[src/rtl/ppu_pkg.sv]
// Shared PPU-side types: OAM DMA state encoding and the $4014 register address.
package ppu_pkg;

    typedef enum logic [2:0] {
        IDLE  = 3'd0,
        HALT  = 3'd1,
        ALIGN = 3'd2,
        READ  = 3'd3,
        WRITE = 3'd4
    } dma_state_t;

    localparam logic [15:0] OAMDMA_REG_ADDR = 16'h4014;

endpackage

[src/rtl/oam_dma.sv]
// OAM DMA engine: copies one 256-byte CPU page into OAM after a $4014 write.
// Latency: 1 HALT cpu_ce (+1 ALIGN when OAM_DMA_ALIGN_EN and parity odd), then 2 cpu_ce per byte.
// Backpressure: none on input; dma_busy halts the CPU, and cpu_ce low freezes all state.
module oam_dma
    import ppu_pkg::*;
#(
    parameter logic [7:0] BASE_OAM_ADDR = 8'h00
) (
    input  logic        clk,
    input  logic        reset,
    input  logic        cpu_ce,
    input  logic        dma_sel,
    input  logic        cpu_WE,
    input  logic [7:0]  cpu_data_in,
    input  logic [7:0]  mem_data_in,
    output logic        dma_busy,
    output logic [15:0] dma_addr,
    output logic        dma_rd,
    output logic [7:0]  oam_addr_out,
    output logic [7:0]  oam_data_out,
    output logic        oam_WE
);

    dma_state_t state;
    logic [7:0] page;
    logic [7:0] index;
    logic       parity;
    logic       align_req;

`ifdef OAM_DMA_ALIGN_EN
    assign align_req = parity;
`else
    assign align_req = 1'b0;
`endif

    always_ff @(posedge clk or posedge reset) begin
        if (reset) begin
            state        <= IDLE;
            page         <= 8'h00;
            index        <= 8'h00;
            parity       <= 1'b0;
            dma_busy     <= 1'b0;
            dma_rd       <= 1'b0;
            oam_WE       <= 1'b0;
            dma_addr     <= 16'h0000;
            oam_data_out <= 8'h00;
            oam_addr_out <= BASE_OAM_ADDR;
        end else if (cpu_ce) begin
            parity <= ~parity;
            case (state)
                IDLE: begin
                    if (dma_sel && cpu_WE) begin
                        page     <= cpu_data_in;
                        index    <= 8'h00;
                        dma_busy <= 1'b1;
                        state    <= HALT;
                    end
                end
                HALT: begin
                    if (align_req) begin
                        state <= ALIGN;
                    end else begin
                        dma_rd   <= 1'b1;
                        dma_addr <= {page, index};
                        state    <= READ;
                    end
                end
                ALIGN: begin
                    dma_rd   <= 1'b1;
                    dma_addr <= {page, index};
                    state    <= READ;
                end
                READ: begin
                    oam_data_out <= mem_data_in;
                    oam_addr_out <= BASE_OAM_ADDR + index;
                    dma_rd       <= 1'b0;
                    oam_WE       <= 1'b1;
                    state        <= WRITE;
                end
                WRITE: begin
                    oam_WE <= 1'b0;
                    if (index == 8'hFF) begin
                        // Last byte: release the CPU and park the address outputs.
                        dma_busy     <= 1'b0;
                        dma_addr     <= 16'h0000;
                        oam_addr_out <= BASE_OAM_ADDR;
                        state        <= IDLE;
                    end else begin
                        index    <= index + 8'd1;
                        dma_rd   <= 1'b1;
                        dma_addr <= {page, index + 8'd1};
                        state    <= READ;
                    end
                end
                default: begin
                    dma_busy     <= 1'b0;
                    dma_rd       <= 1'b0;
                    oam_WE       <= 1'b0;
                    dma_addr     <= 16'h0000;
                    oam_addr_out <= BASE_OAM_ADDR;
                    state        <= IDLE;
                end
            endcase
        end
    end

endmodule

[config.mk]
export PLATFORM = ihp-sg13g2
export DESIGN_NAME = oam_dma
export DESIGN_NICKNAME = d
export VERILOG_FILES = /design/src/rtl/ppu_pkg.sv /design/src/rtl/oam_dma.sv
export SDC_FILE = /design/constraint.sdc
export NUM_CORES = 1
export LEC_CHECK = 0
export BUFFER_PORTS_ARGS = -buffer_cell sg13g2_buf_2
export CORE_UTILIZATION = 30
export DETAILED_ROUTE_END_ITERATION = 10
export MAX_ROUTING_LAYER = Metal4
export SYNTH_ARGS = -nofsm -noshare
export SYNTH_HDL_FRONTEND = slang
export SYNTH_SLANG_ARGS = --single-unit
[constraint.sdc]
create_clock -name clk -period 1.5 [get_ports clk]
set_clock_uncertainty 0.15 [all_clocks]
set_input_delay 0.075 -clock clk [delete_from_list [all_inputs] [get_ports clk]]
set_output_delay 0.075 -clock clk [all_outputs]
set_load 0.01 [all_outputs]
# == Yosys cells after proc, flatten, opt, wreduce, memory -nomap -nowiden ==
# Cells that the tools add are included.
# totals
ff_bits,54
inputBits,21
out_inout_bits,35
wordCells,54
# classes
n_addsub,1
n_eq_ne,8
muxes,16
n_bitwise,4
reduce_logical,16
# ops
operator,count
one-hot mux 16 bit (3 select lines),1
2-to-1 mux 8 bit,3
one-hot mux 8 bit (3 select lines),1
2-to-1 mux 16 bit,1
one-hot mux 8 bit (2 select lines),1
one-hot mux 3 bit (4 select lines),1
AND reduction 3 bit,3
"adder 8 x 1 -> 8 bit, second input constant",1
"== test 8 bit, second input constant",1
AND reduction 2 bit,4
AND reduction 4 bit,2
"== test 3 x 2 -> 1 bit, second input constant",2
"inequality test 2 bit, second input constant",3
one-hot mux 1 bit (3 select lines),2
OR reduction 3 bit,2
NOT 1 bit,4
OR reduction 2 bit,2
"== test 3 x 1 -> 1 bit, second input constant",1
"== test 3 bit, second input constant",1
logical NOT 3 bit,1
2-to-1 mux 1 bit,3
2-to-1 mux 3 bit,1
2-to-1 mux 2 bit,1
one-hot mux 1 bit (2 select lines),1
2 further kinds,2

# == Depth between registers and ports, before layout ==
# Gate-level depths: netlist of the first run.
# logic_depth
word_depth,4
mapped_depth,7
mapped_depth_nobuf,4

# == Worst setup path after synthesis of the first run ==
# OpenSTA, ideal clock, no wires.
# synth_path
kind,register to register
from,register index[1]
to,register oam_addr_out[0]
setup_time_ps,121
arrival_ps,943
required_ps,1229
setup_slack_ps,285
stages_incl_launch_ff,6
n_path_buf,1
synth_period_minus_slack_ps,1215
path_cell_list,dfrbpq_1 nand4_1 or4_1 a221oi_1 buf_2 o21ai_1
# synth_between
elab_chain_cells,3
# synth_lines
element,line_no,text
start: declaration,oam_dma.sv:26,logic [7:0] index;
start signal: assignment,oam_dma.sv:89,index <= index + 8'd1;
== test 8 bit,oam_dma.sv:82,if (index == 8'hFF) begin
inequality test 2 bit (no line),n/a,
AND reduction 3 bit (no line),n/a,
end signal: assignment,oam_dma.sv:75,oam_addr_out <= BASE_OAM_ADDR + index;
end: declaration,oam_dma.sv:19,"output logic [7:0] oam_addr_out,"
# Every way passes these cells.
# A chain may end at the register's enable or synchronous reset.

# == Final worst setup path of the first run ==
# layout_path
from,register index[0]
to,register oam_addr_out[7]
# Same word-level chain as after synthesis.

==> metrics, run 1 <==
largest family of logic cells by synthesized area simple AND/OR/NAND/NOR gates; Worst EP arrival 1390 ps; clk root buf buf_4; Worst Hold Class in2async; initial core utilization 31.13%; Mapped Nets 293; actual slew at the worst max-slew pin 315.9 ps; Detail Route Antenna Nets 0; number of fill cells in the layout 961; type of the worst setup path reg2reg; Buffers on Ports 55; max-cap violations 0; CTS sink count 54; CP peak stage delay 250 ps; GPL Wtd Cong 0.5970; Simple-Gate Fraction of Synth Area 15.37%; commonest non-fill, non-tap cells in the layout 62 x buf_2, 53 x dfrbpq_1, 35 x inv_1; DIE AREA 25650 sq um; htree depth 3; grt ovf 0; largest net degree at the start of global routing 9; worst skew pair latency 240 ps; die height 160.2 um; Final Hold Vio Count 0; largest area contributor in the netlist dfrbpq_1; XOR/XNOR share of the synthesized area 0.9268%; commonest non-fill, non-tap cell in the layout buf_2; CP bufs+invs 1; post-synthesis cell count 272; detailed-router iteration count before antenna repair 4; core area 15100 sq um; initial antenna violation count 0; Final Max Tran Viols 0; Rows 32; Final Critical Period 1417 ps; CP cell instances nand4_1, or4_1, a221oi_1, buf_2, o21ai_1; TritonCTS buffer count 9; period utilisation layout 94.47%; initial DRC count 121; area delta synth->final 24.21%; clock transition at the registers of the reported paths 50 ps; Final WS setup 83.00 ps; DP Wirelength 7548 um; R2R Setup Slk 80 ps; # DRC 0; DP Worst Slack 85.00 ps; Synth Area per Inst 17.28 sq um; Rel. slew slack 87.40%; Via Count 2293; die span in x 160.2 um; worst path required time 1470 ps; Longest Clk Path Bufs 2; Max Freq 0.7057 GHz; GR Util All Layers 7.288%; status completed; fraction of layout cells with a size suffix above 1 19.63%; Tot Pwr 5.484 mW; mux cell area share after synthesis 6.951%; mapped cell area 4699 sq um; Final setup viols 0; Synth area leaders dfrbpq_1 56%, mux2_1 7.0%, o21ai_1 5.0%; crit-path leading delay family simple AND/OR/NAND/NOR gates; CP max FO 8; CTS tree done; register bit total from synthesis 54; Compound-Gate Fraction of Synth Area 14.16%; pins over their fanout limit 0; Critical Path Sink Type flip-flop; top-area cell type share of the netlist area 56.30%; PD cells 939.6 nW/um^2; number of global-route vias before repair 2464; Wirelength per Cell 25.27 um; VDD IR max 11.86 mV; Synth cell types 26; Ports 56; LEAKAGE 606.8 nW; YS warnings 1; n_taps 0; ANT cells 0; CP Launch Type flip-flop; CP max-delay cell or4_1; Seq/Total Area, Yosys 56.30%; Vias/cell 6.003; final wirelength 9653 um; first-pass GRT wire length 15440 um; nets@finish 403
[final cells by class]
type                       instances  area [sq um]  area share, %
sequential                        54          2647          45.35
multi-input combinational        171          1758          30.12
timing repair buffer             113          1110          19.02
inverter                          33         179.6          3.077
clock buffer                       9         130.6          2.238
clock inverter                     2         10.89         0.1865
[logic make-up (layout without fill, tap and decap cells)]
group	count (synthesis)	count (layout)
AND/OR/NAND/NOR	84	84
AO/OA/AOI/OAI	66	66
flip-flops	54	54
buffers and inverters	47	157
multiplexers	18	18
XOR/XNOR	3	3
[per-stage QoR]
stage	utilization, %	setup TNS (ps)	hold slack (ps)	instances	instance area, sq um
3_3_place_gp	35.71	0	115.8	352	5391
2_1_floorplan	-	0	54.19	272	4699
5_1_grt	38.67	-0.1666	4.351	382	5837
3_5_place_dp	35.71	0	115.9	352	5391
6_report	38.67	0	10.34	382	5837
4_1_cts	38.59	0	3.350	381	5826
[flip-flops by register name (all words and copies together) (netlist names)]
name / flops
dma_addr: 16
dma_busy: 1
dma_rd: 1
index: 8
oam_WE: 1
oam_addr_out: 8
oam_data_out: 8
page: 8
state: 3
[report_power, final]
group | switching, mW | internal [mW] | total [mW]
logic | 0.973 | 0.813 | 1.79
registers | 0.281 | 2.89 | 3.17
clock network | 0.304 | 0.225 | 0.530
[metal layers]
layer | part of all wire (%) | wire length [um] | track usage [%]
Metal5 | 0 | 0 | -
Metal4 | 3.2 | 307 | 0
Metal3 | 48 | 4623 | 8.938
Metal2 | 49 | 4722 | 12.42
[path summary, 6_finish.rpt]
kind                                           from                           to  cells after the start
min in group clk                             cpu_WE         index[7]$_DFFE_PP0P_                      3
max reg2reg                    index[0]$_DFFE_PP0P_  oam_addr_out[7]$_DFFE_PP0P_                      5
min                                           reset  oam_data_out[2]$_DFFE_PP0P_                      2
min reg2reg                dma_addr[15]$_DFFE_PP0P_     dma_addr[15]$_DFFE_PP0P_                      2
max                            index[0]$_DFFE_PP0P_  oam_addr_out[7]$_DFFE_PP0P_                      5
max in group asynchronous                     reset      dma_addr[9]$_DFFE_PP0P_                      4
[repair_timing]
item                                   in CTS  in global routing
endpoints found under the hold margin      18                  0
resized for setup                           0                  2
hold buffers                               18                  0
setup endpoints to repair                   0                 12
setup buffers                               0                  1
[cells in the mapped netlist, drive strengths merged]
master and n:
and3 1, nand4 5, a21oi 16, nor3 10
and2 4, xnor2 2, dfrbpq 54, a221oi 2
inv 33, or2 1, mux2 18, nand2b 2
xor2 1, o21ai 26, nand3b 2, nor2b 1
nand3 18, or4 1, nand2 26, a22oi 16
a21o 6, buf 14, nor2 12, or3 1
Power figures use the tool's default switching activity.
==> run 2: changes to the inputs <==
Settings changed: ABC_AREA from default to 1, CTS_BUF_LIST from default to sg13g2_buf_16, CTS_CLUSTER_SIZE from default to 8.
==> metrics, run 2 <==
detailed-router iteration count before antenna repair 4 (unchanged); Wirelength per Cell 22.30 um (was 25.27 um); period utilisation layout 90.79% (was 94.47%); Buffers on Ports 55 (unchanged); DIE AREA 24490 sq um (was 25650 sq um); type of the worst setup path reg2reg (unchanged); CTS sink count 54 (unchanged); Worst Hold Class in2reg (was in2async); Via Count 1907 (was 2293); end of the worst register-to-register path dma_addr[11]$_DFFE_PP0P_ (was oam_addr_out[7]$_DFFE_PP0P_); Detail Route Antenna Nets 0 (unchanged); nets@finish 381 (was 403); status completed (unchanged); RSZ-0062 raised after global routing false; Placed Cells 331 (was 352); GPL Wtd Cong 0.6094 (was 0.5970); PD cells 882.0 nW/um^2 (was 939.6 nW/um^2); actual slew at the worst max-slew pin 242.3 ps (was 315.9 ps); TritonCTS buffer count 9 (unchanged); grt ovf 0 (unchanged); CP bufs+invs 1 (unchanged); Final Hold Vio Count 0 (unchanged); # DRC 0 (unchanged); DP Wirelength 6398 um (was 7548 um); commonest non-fill, non-tap cell in the layout nand2_1 (was buf_2); CP peak stage delay 230 ps (was 250 ps); CP Launch Type flip-flop (unchanged); setup TNS 0 ps (unchanged); fraction of layout cells with a size suffix above 1 22.78% (was 19.63%); worst path required time 1390 ps (was 1470 ps); register bit total from synthesis 54 (unchanged); area delta synth->final 29.82% (was 24.21%); Final Critical Period 1362 ps (was 1417 ps); Vias/cell 5.297 (was 6.003); crit-path leading delay family simple AND/OR/NAND/NOR gates (unchanged); max-cap violations 0 (unchanged); initial core utilization 31.25% (was 31.13%); worst r2r path cells 8 (was 5); initial DRC count 48 (was 121); top_reg_cell synth dfrbpq_1 (unchanged); Final Max Tran Viols 0 (unchanged); most frequent cell after synthesis nand2_1 (was dfrbpq_1); first-pass GRT wire length 12710 um (was 15440 um); ANT cells 0 (unchanged); Synth area leaders dfrbpq_1 60%, nand2_1 13%, mux2_1 6.1% (was dfrbpq_1 56%, mux2_1 7.0%, o21ai_1 5.0%); clock transition at the registers of the reported paths 20 ps (was 50 ps); Simple-Gate Fraction of Synth Area 26.10% (was 15.37%); DRT Metal2 WL 4469 um (was 4722 um); mapped cell area 4429 sq um (was 4699 sq um); commonest non-fill, non-tap cells in the layout 79 x nand2_1, 59 x buf_2, 54 x dfrbpq_1 (was 62 x buf_2, 53 x dfrbpq_1, 35 x inv_1); post-synthesis cell count 260 (was 272); die span in x 156.5 um (was 160.2 um); clk root buf buf_16 (was buf_4); Metal3 Routed Length 3490 um (was 4623 um); die height 156.5 um (was 160.2 um); Rel. slew slack 90.34% (was 87.40%); largest family of logic cells by synthesized area simple AND/OR/NAND/NOR gates (unchanged); number of global-route vias before repair 2091 (was 2464); Metal4 Wirelength 69 um (was 307 um); CP max-delay cell dfrbpq_1 (was or4_1); core area 14170 sq um (was 15100 sq um); R2R Setup Slk 140 ps (was 80 ps); final wirelength 8028 um (was 9653 um); Longest Clk Path Bufs 2 (unchanged); Compound-Gate Fraction of Synth Area 4.177% (was 14.16%); flip-flop count of the largest register after layout 16 (unchanged); initial antenna violation count 0 (unchanged); Synth cell types 19 (was 26); Final setup viols 0 (unchanged); register name with the most flops dma_addr (unchanged); worst skew pair latency 160 ps (was 240 ps); synth cell count leaders 79 x nand2_1, 54 x dfrbpq_1, 24 x inv_1 (was 54 x dfrbpq_1, 33 x inv_1, 26 x nand2_1, 26 x o21ai_1); CP max FO 8 (unchanged); Mapped Nets 281 (was 293); LEAKAGE 564.4 nW (was 606.8 nW); Max Freq 0.7343 GHz (was 0.7057 GHz); top-area cell type share of the netlist area 59.73% (was 56.30%); mux cell area share after synthesis 6.145% (was 6.951%); Synth Area per Inst 17.03 sq um (was 17.28 sq um); Worst EP arrival 1250 ps (was 1390 ps); largest net degree at the start of global routing 9 (unchanged); Seq/Total Area, Yosys 59.73% (was 56.30%); Post-Layout Cell Count 360 (was 382); reg2reg start index[0]$_DFFE_PP0P_ (unchanged); Rows 31 (was 32); n_taps 0 (unchanged); Tot Pwr 5.071 mW (was 5.484 mW); htree depth 3 (unchanged); CTS tree done (unchanged); XOR/XNOR share of the synthesized area 0% (was 0.9268%); CP cell instances nand3_1, nor3_2, nand4_1, nand2_2, nand2_2, buf_1, nand2_1, nand2_1 (was nand4_1, or4_1, a221oi_1, buf_2, o21ai_1); hold path depth 5; largest area contributor in the netlist dfrbpq_1 (unchanged); Critical Path Sink Type flip-flop (unchanged); Resized Gates After CTS 0 (unchanged); GR Util All Layers 6.358% (was 7.288%); Hold Crit Start dma_sel; YS warnings 1 (unchanged); hold endpoint dma_busy$_DFFE_PP0P_; VDD IR max 10.28 mV (was 11.86 mV); Ports 56 (unchanged); pins over their fanout limit 0 (unchanged)
[run 2: cell types whose count changed in the layout (fill, tap and decap cells not counted), sizes merged, moves of 3 or more]
cell and change:
buf -17, nor2b +9, nand2 +60, inv -9, mux2 -3, and2 -4, nor3 -4, nand4 -3
a22oi -14, o21ai -23, a21o -6, nand3 -3, nor2 +9
[run 2: layout make-up]
cell class | count | area, sq um
timing repair buffer | 94 | 941.7
fill | 872 | 8424
sequential | 54 | 2645
inverter | 24 | 130.6
clock inverter | 2 | 10.89
clock buffer | 9 | 408.2
multi-input combinational | 177 | 1613
[run 2: per-layer routing]
metal   vias up  global-route usage [%]  share of wire (%)
Metal4        0                       0               0.86
Metal5        -                       -                  0
Metal1     1081                       -                  -
Metal3       14                   7.604                 43
Metal2      812                   11.11                 56
[run 2: stage by stage]
stage	setup slack [ps]	hold WS, ps	instance area (sq um)	utilization (%)
6_report	138.1	83.02	5750	40.57
4_1_cts	81.97	75.09	5735	40.46
5_1_grt	7.200	98.09	5750	40.57
3_3_place_gp	152.2	103.3	5055	35.66
3_5_place_dp	97.96	104.9	5055	35.66
2_1_floorplan	121.4	39.14	4429	-
[run 2: worst reg2reg max path, stage by stage, from the launching register on]
cell	delay (ps)
dfrbpq_1	230
nand3_1	180
nor3_2	120
nand4_1	170
nand2_2	100
nand2_2	60
buf_1	130
nand2_1	60
nand2_1	50
[run 2: report_power, final]
group | internal, mW | switching [mW] | total, mW
Combinational | 0.508 | 0.579 | 1.09
Clock | 0.875 | 0.393 | 1.27
Sequential | 2.57 | 0.146 | 2.71
Total | 3.95 | 1.12 | 5.07
[run 2: what timing repair did]
action | in CTS | in global routing
endpoints found under the hold margin | 16 | 0
setup buffers | 0 | 2
endpoints found under the setup margin | 0 | 18
hold buffers | 16 | 0
[run 2: logic make-up (layout without fill, tap and decap cells)]
kind of cell | Yosys count | in the layout
AOI/OAI and AO/OA | 20 | 20
buffers and inverters | 29 | 129
DFF | 54 | 54
muxes | 15 | 15
and+or+nand+nor | 142 | 142
[run 2: worst max path at each step]
stage | startpoint | end | cells past startpoint
after floorplan | reset | dma_addr[0]$_DFFE_PP0P_ | 1
after global placement | index[0]$_DFFE_PP0P_ | dma_addr[11]$_DFFE_PP0P_ | 8
after detailed placement | index[0]$_DFFE_PP0P_ | dma_addr[8]$_DFFE_PP0P_ | 8
after CTS | index[0]$_DFFE_PP0P_ | dma_addr[8]$_DFFE_PP0P_ | 8
after global routing | index[0]$_DFFE_PP0P_ | index[6]$_DFFE_PP0P_ | 8
final | index[0]$_DFFE_PP0P_ | dma_addr[11]$_DFFE_PP0P_ | 8
==> run 3: changes to the inputs <==
Settings changed: CELL_PAD_IN_SITES_DETAIL_PLACEMENT from default to 0, CELL_PAD_IN_SITES_GLOBAL_PLACEMENT from default to 1, PLACE_DENSITY_LB_ADDON from default to 0.1.
==> metrics, run 3 (synthesized netlist as in run 2, its figures left out) <==
fraction of layout cells with a size suffix above 1 23.43% (was 22.78%); Placed Cells 332 (was 331); period utilisation layout 93.18% (was 90.79%); actual slew at the worst max-slew pin 232.9 ps (was 242.3 ps); initial core utilization 31.25% (unchanged); type of the worst setup path reg2reg (unchanged); Wirelength per Cell 22.78 um (was 22.30 um); worst r2r path cells 8 (unchanged); Tot Pwr 5.090 mW (was 5.071 mW); ANT cells 0 (unchanged); clock transition at the registers of the reported paths 20 ps (about the same); n_taps 0 (unchanged); Final Max Tran Viols 0 (unchanged); detailed-router iteration count before antenna repair 4 (unchanged); TritonCTS buffer count 9 (unchanged); GR Util All Layers 6.840% (was 6.358%); final wirelength 8359 um (was 8028 um); R2R Setup Slk 100 ps (was 140 ps); CTS tree done (unchanged); max-cap violations 0 (unchanged); initial DRC count 71 (was 48); core area 14170 sq um (unchanged); Final setup viols 0 (unchanged); # DRC 0 (unchanged); die span in x 156.5 um (unchanged); CTS sink count 54 (unchanged); LEAKAGE 553.5 nW (was 564.4 nW); first-pass GRT wire length 13450 um (was 12710 um); Hold Crit Start dma_sel (unchanged); status completed (unchanged); grt ovf 0 (unchanged); Buffers on Ports 55 (unchanged); nets@finish 388 (was 381); pins over their fanout limit 0 (unchanged); worst skew pair latency 160 ps (about the same); reg2reg start index[2]$_DFFE_PP0P_ (was index[0]$_DFFE_PP0P_); end of the worst register-to-register path dma_addr[14]$_DFFE_PP0P_ (was dma_addr[11]$_DFFE_PP0P_); number of fill cells in the layout 899 (was 872); worst path required time 1390 ps (about the same); die height 156.5 um (unchanged); register name with the most flops dma_addr (unchanged); Worst EP arrival 1290 ps (was 1250 ps); VDD IR max 10.32 mV (was 10.28 mV); Rows 31 (unchanged); Post-Layout Cell Count 367 (was 360); hold path depth 5 (unchanged); htree depth 3 (unchanged); Final Critical Period 1398 ps (was 1362 ps); Rel. slew slack 90.71% (was 90.34%); Ports 56 (unchanged); PD cells 875.1 nW/um^2 (was 882.0 nW/um^2); Via Count 1963 (was 1907); Detail Route Antenna Nets 0 (unchanged); Vias/cell 5.349 (was 5.297); DP Wirelength 6400 um (was 6398 um); CP max FO 8 (unchanged); Area after DPL 5077 sq um (was 5055 sq um); hold endpoint dma_busy$_DFFE_PP0P_ (unchanged); CP Launch Type flip-flop (unchanged); Max Freq 0.7154 GHz (was 0.7343 GHz); number of global-route vias before repair 2191 (was 2091); fin area 5817 sq um (was 5750 sq um); area delta synth->final 31.34% (was 29.82%); Worst Hold Class in2reg (unchanged); commonest non-fill, non-tap cell in the layout nand2_1 (unchanged); commonest non-fill, non-tap cells in the layout 79 x nand2_1, 62 x buf_2, 53 x dfrbpq_1 (was 79 x nand2_1, 59 x buf_2, 54 x dfrbpq_1); Final Hold Vio Count 0 (unchanged); Critical Path Sink Type flip-flop (unchanged); largest net degree at the start of global routing 9 (unchanged); Longest Clk Path Bufs 2 (unchanged); flip-flop count of the largest register after layout 16 (unchanged); clk root buf buf_16 (unchanged); GPL Wtd Cong 0.5902 (was 0.6094); initial antenna violation count 0 (unchanged); DIE AREA 24490 sq um (unchanged)
## run 3: area by class of cell
type / instances / area [sq um] / area share, %
Inverter: 24 / 130.6 / 2.246
Multi-Input combinational cell: 177 / 1613 / 27.73
Timing Repair Buffer: 101 / 1007 / 17.31
Clock buffer: 9 / 408.2 / 7.018
Sequential cell: 54 / 2647 / 45.51
Clock inverter: 2 / 10.89 / 0.1871
## run 3: where the power goes
part	total [mW]	switching, mW	internal [mW]
Combinational	1.11	0.589	0.520
Sequential	2.70	0.132	2.57
Clock	1.28	0.405	0.876
Total	5.09	1.13	3.96
## run 3: layer usage
metal / wire length [um] / GRT usage, %
Metal2: 4471 / 11.73
Metal3: 3831 / 8.357
Metal4: 57 / 0
Metal5: 0 / -
## run 3: through the flow
stage / setup TNS (ps) / setup slack, ps / hold slack [ps] / utilization [%]
6_report: 0 / 102.3 / 77.38 / 41.04
5_1_grt: -79.64 / -31.79 / 105.1 / 41.04
4_1_cts: 0 / 78.21 / 67.30 / 40.62
3_5_place_dp: 0 / 92.07 / 103.7 / 35.82
3_3_place_gp: 0 / 128.2 / 100.0 / 35.82
2_1_floorplan: 0 / 121.4 / 39.14 / -
## run 3: how the worst max path moves through the flow
stage | start | to | slack, ps
floorplan | reset | dma_addr[0]$_DFFE_PP0P_ | 120
global placement | index[1]$_DFFE_PP0P_ | dma_addr[14]$_DFFE_PP0P_ | 130
detailed placement | index[1]$_DFFE_PP0P_ | dma_addr[9]$_DFFE_PP0P_ | 90
CTS | index[1]$_DFFE_PP0P_ | dma_addr[14]$_DFFE_PP0P_ | 80
global route | index[2]$_DFFE_PP0P_ | dma_addr[14]$_DFFE_PP0P_ | -30
finish | index[2]$_DFFE_PP0P_ | dma_addr[14]$_DFFE_PP0P_ | 100
## run 3: timing repair
| action | 4_1_cts | 5_1_grt |
|---|---|---|
| resized for setup | 0 | 1 |
| hold buffers | 16 | 0 |
| endpoints found under the hold margin | 16 | 0 |
| setup buffers | 0 | 8 |
| endpoints found under the setup margin | 0 | 16 |
## run 3: worst max-delay path: stages, from the launching register on
cell,delay (ps)
dfrbpq_1,220
nand3_1,160
nor3_2,180
nand4_1,190
nand2_2,100
nand2_2,70
buf_2,120
nand2_1,50
nand2_1,40
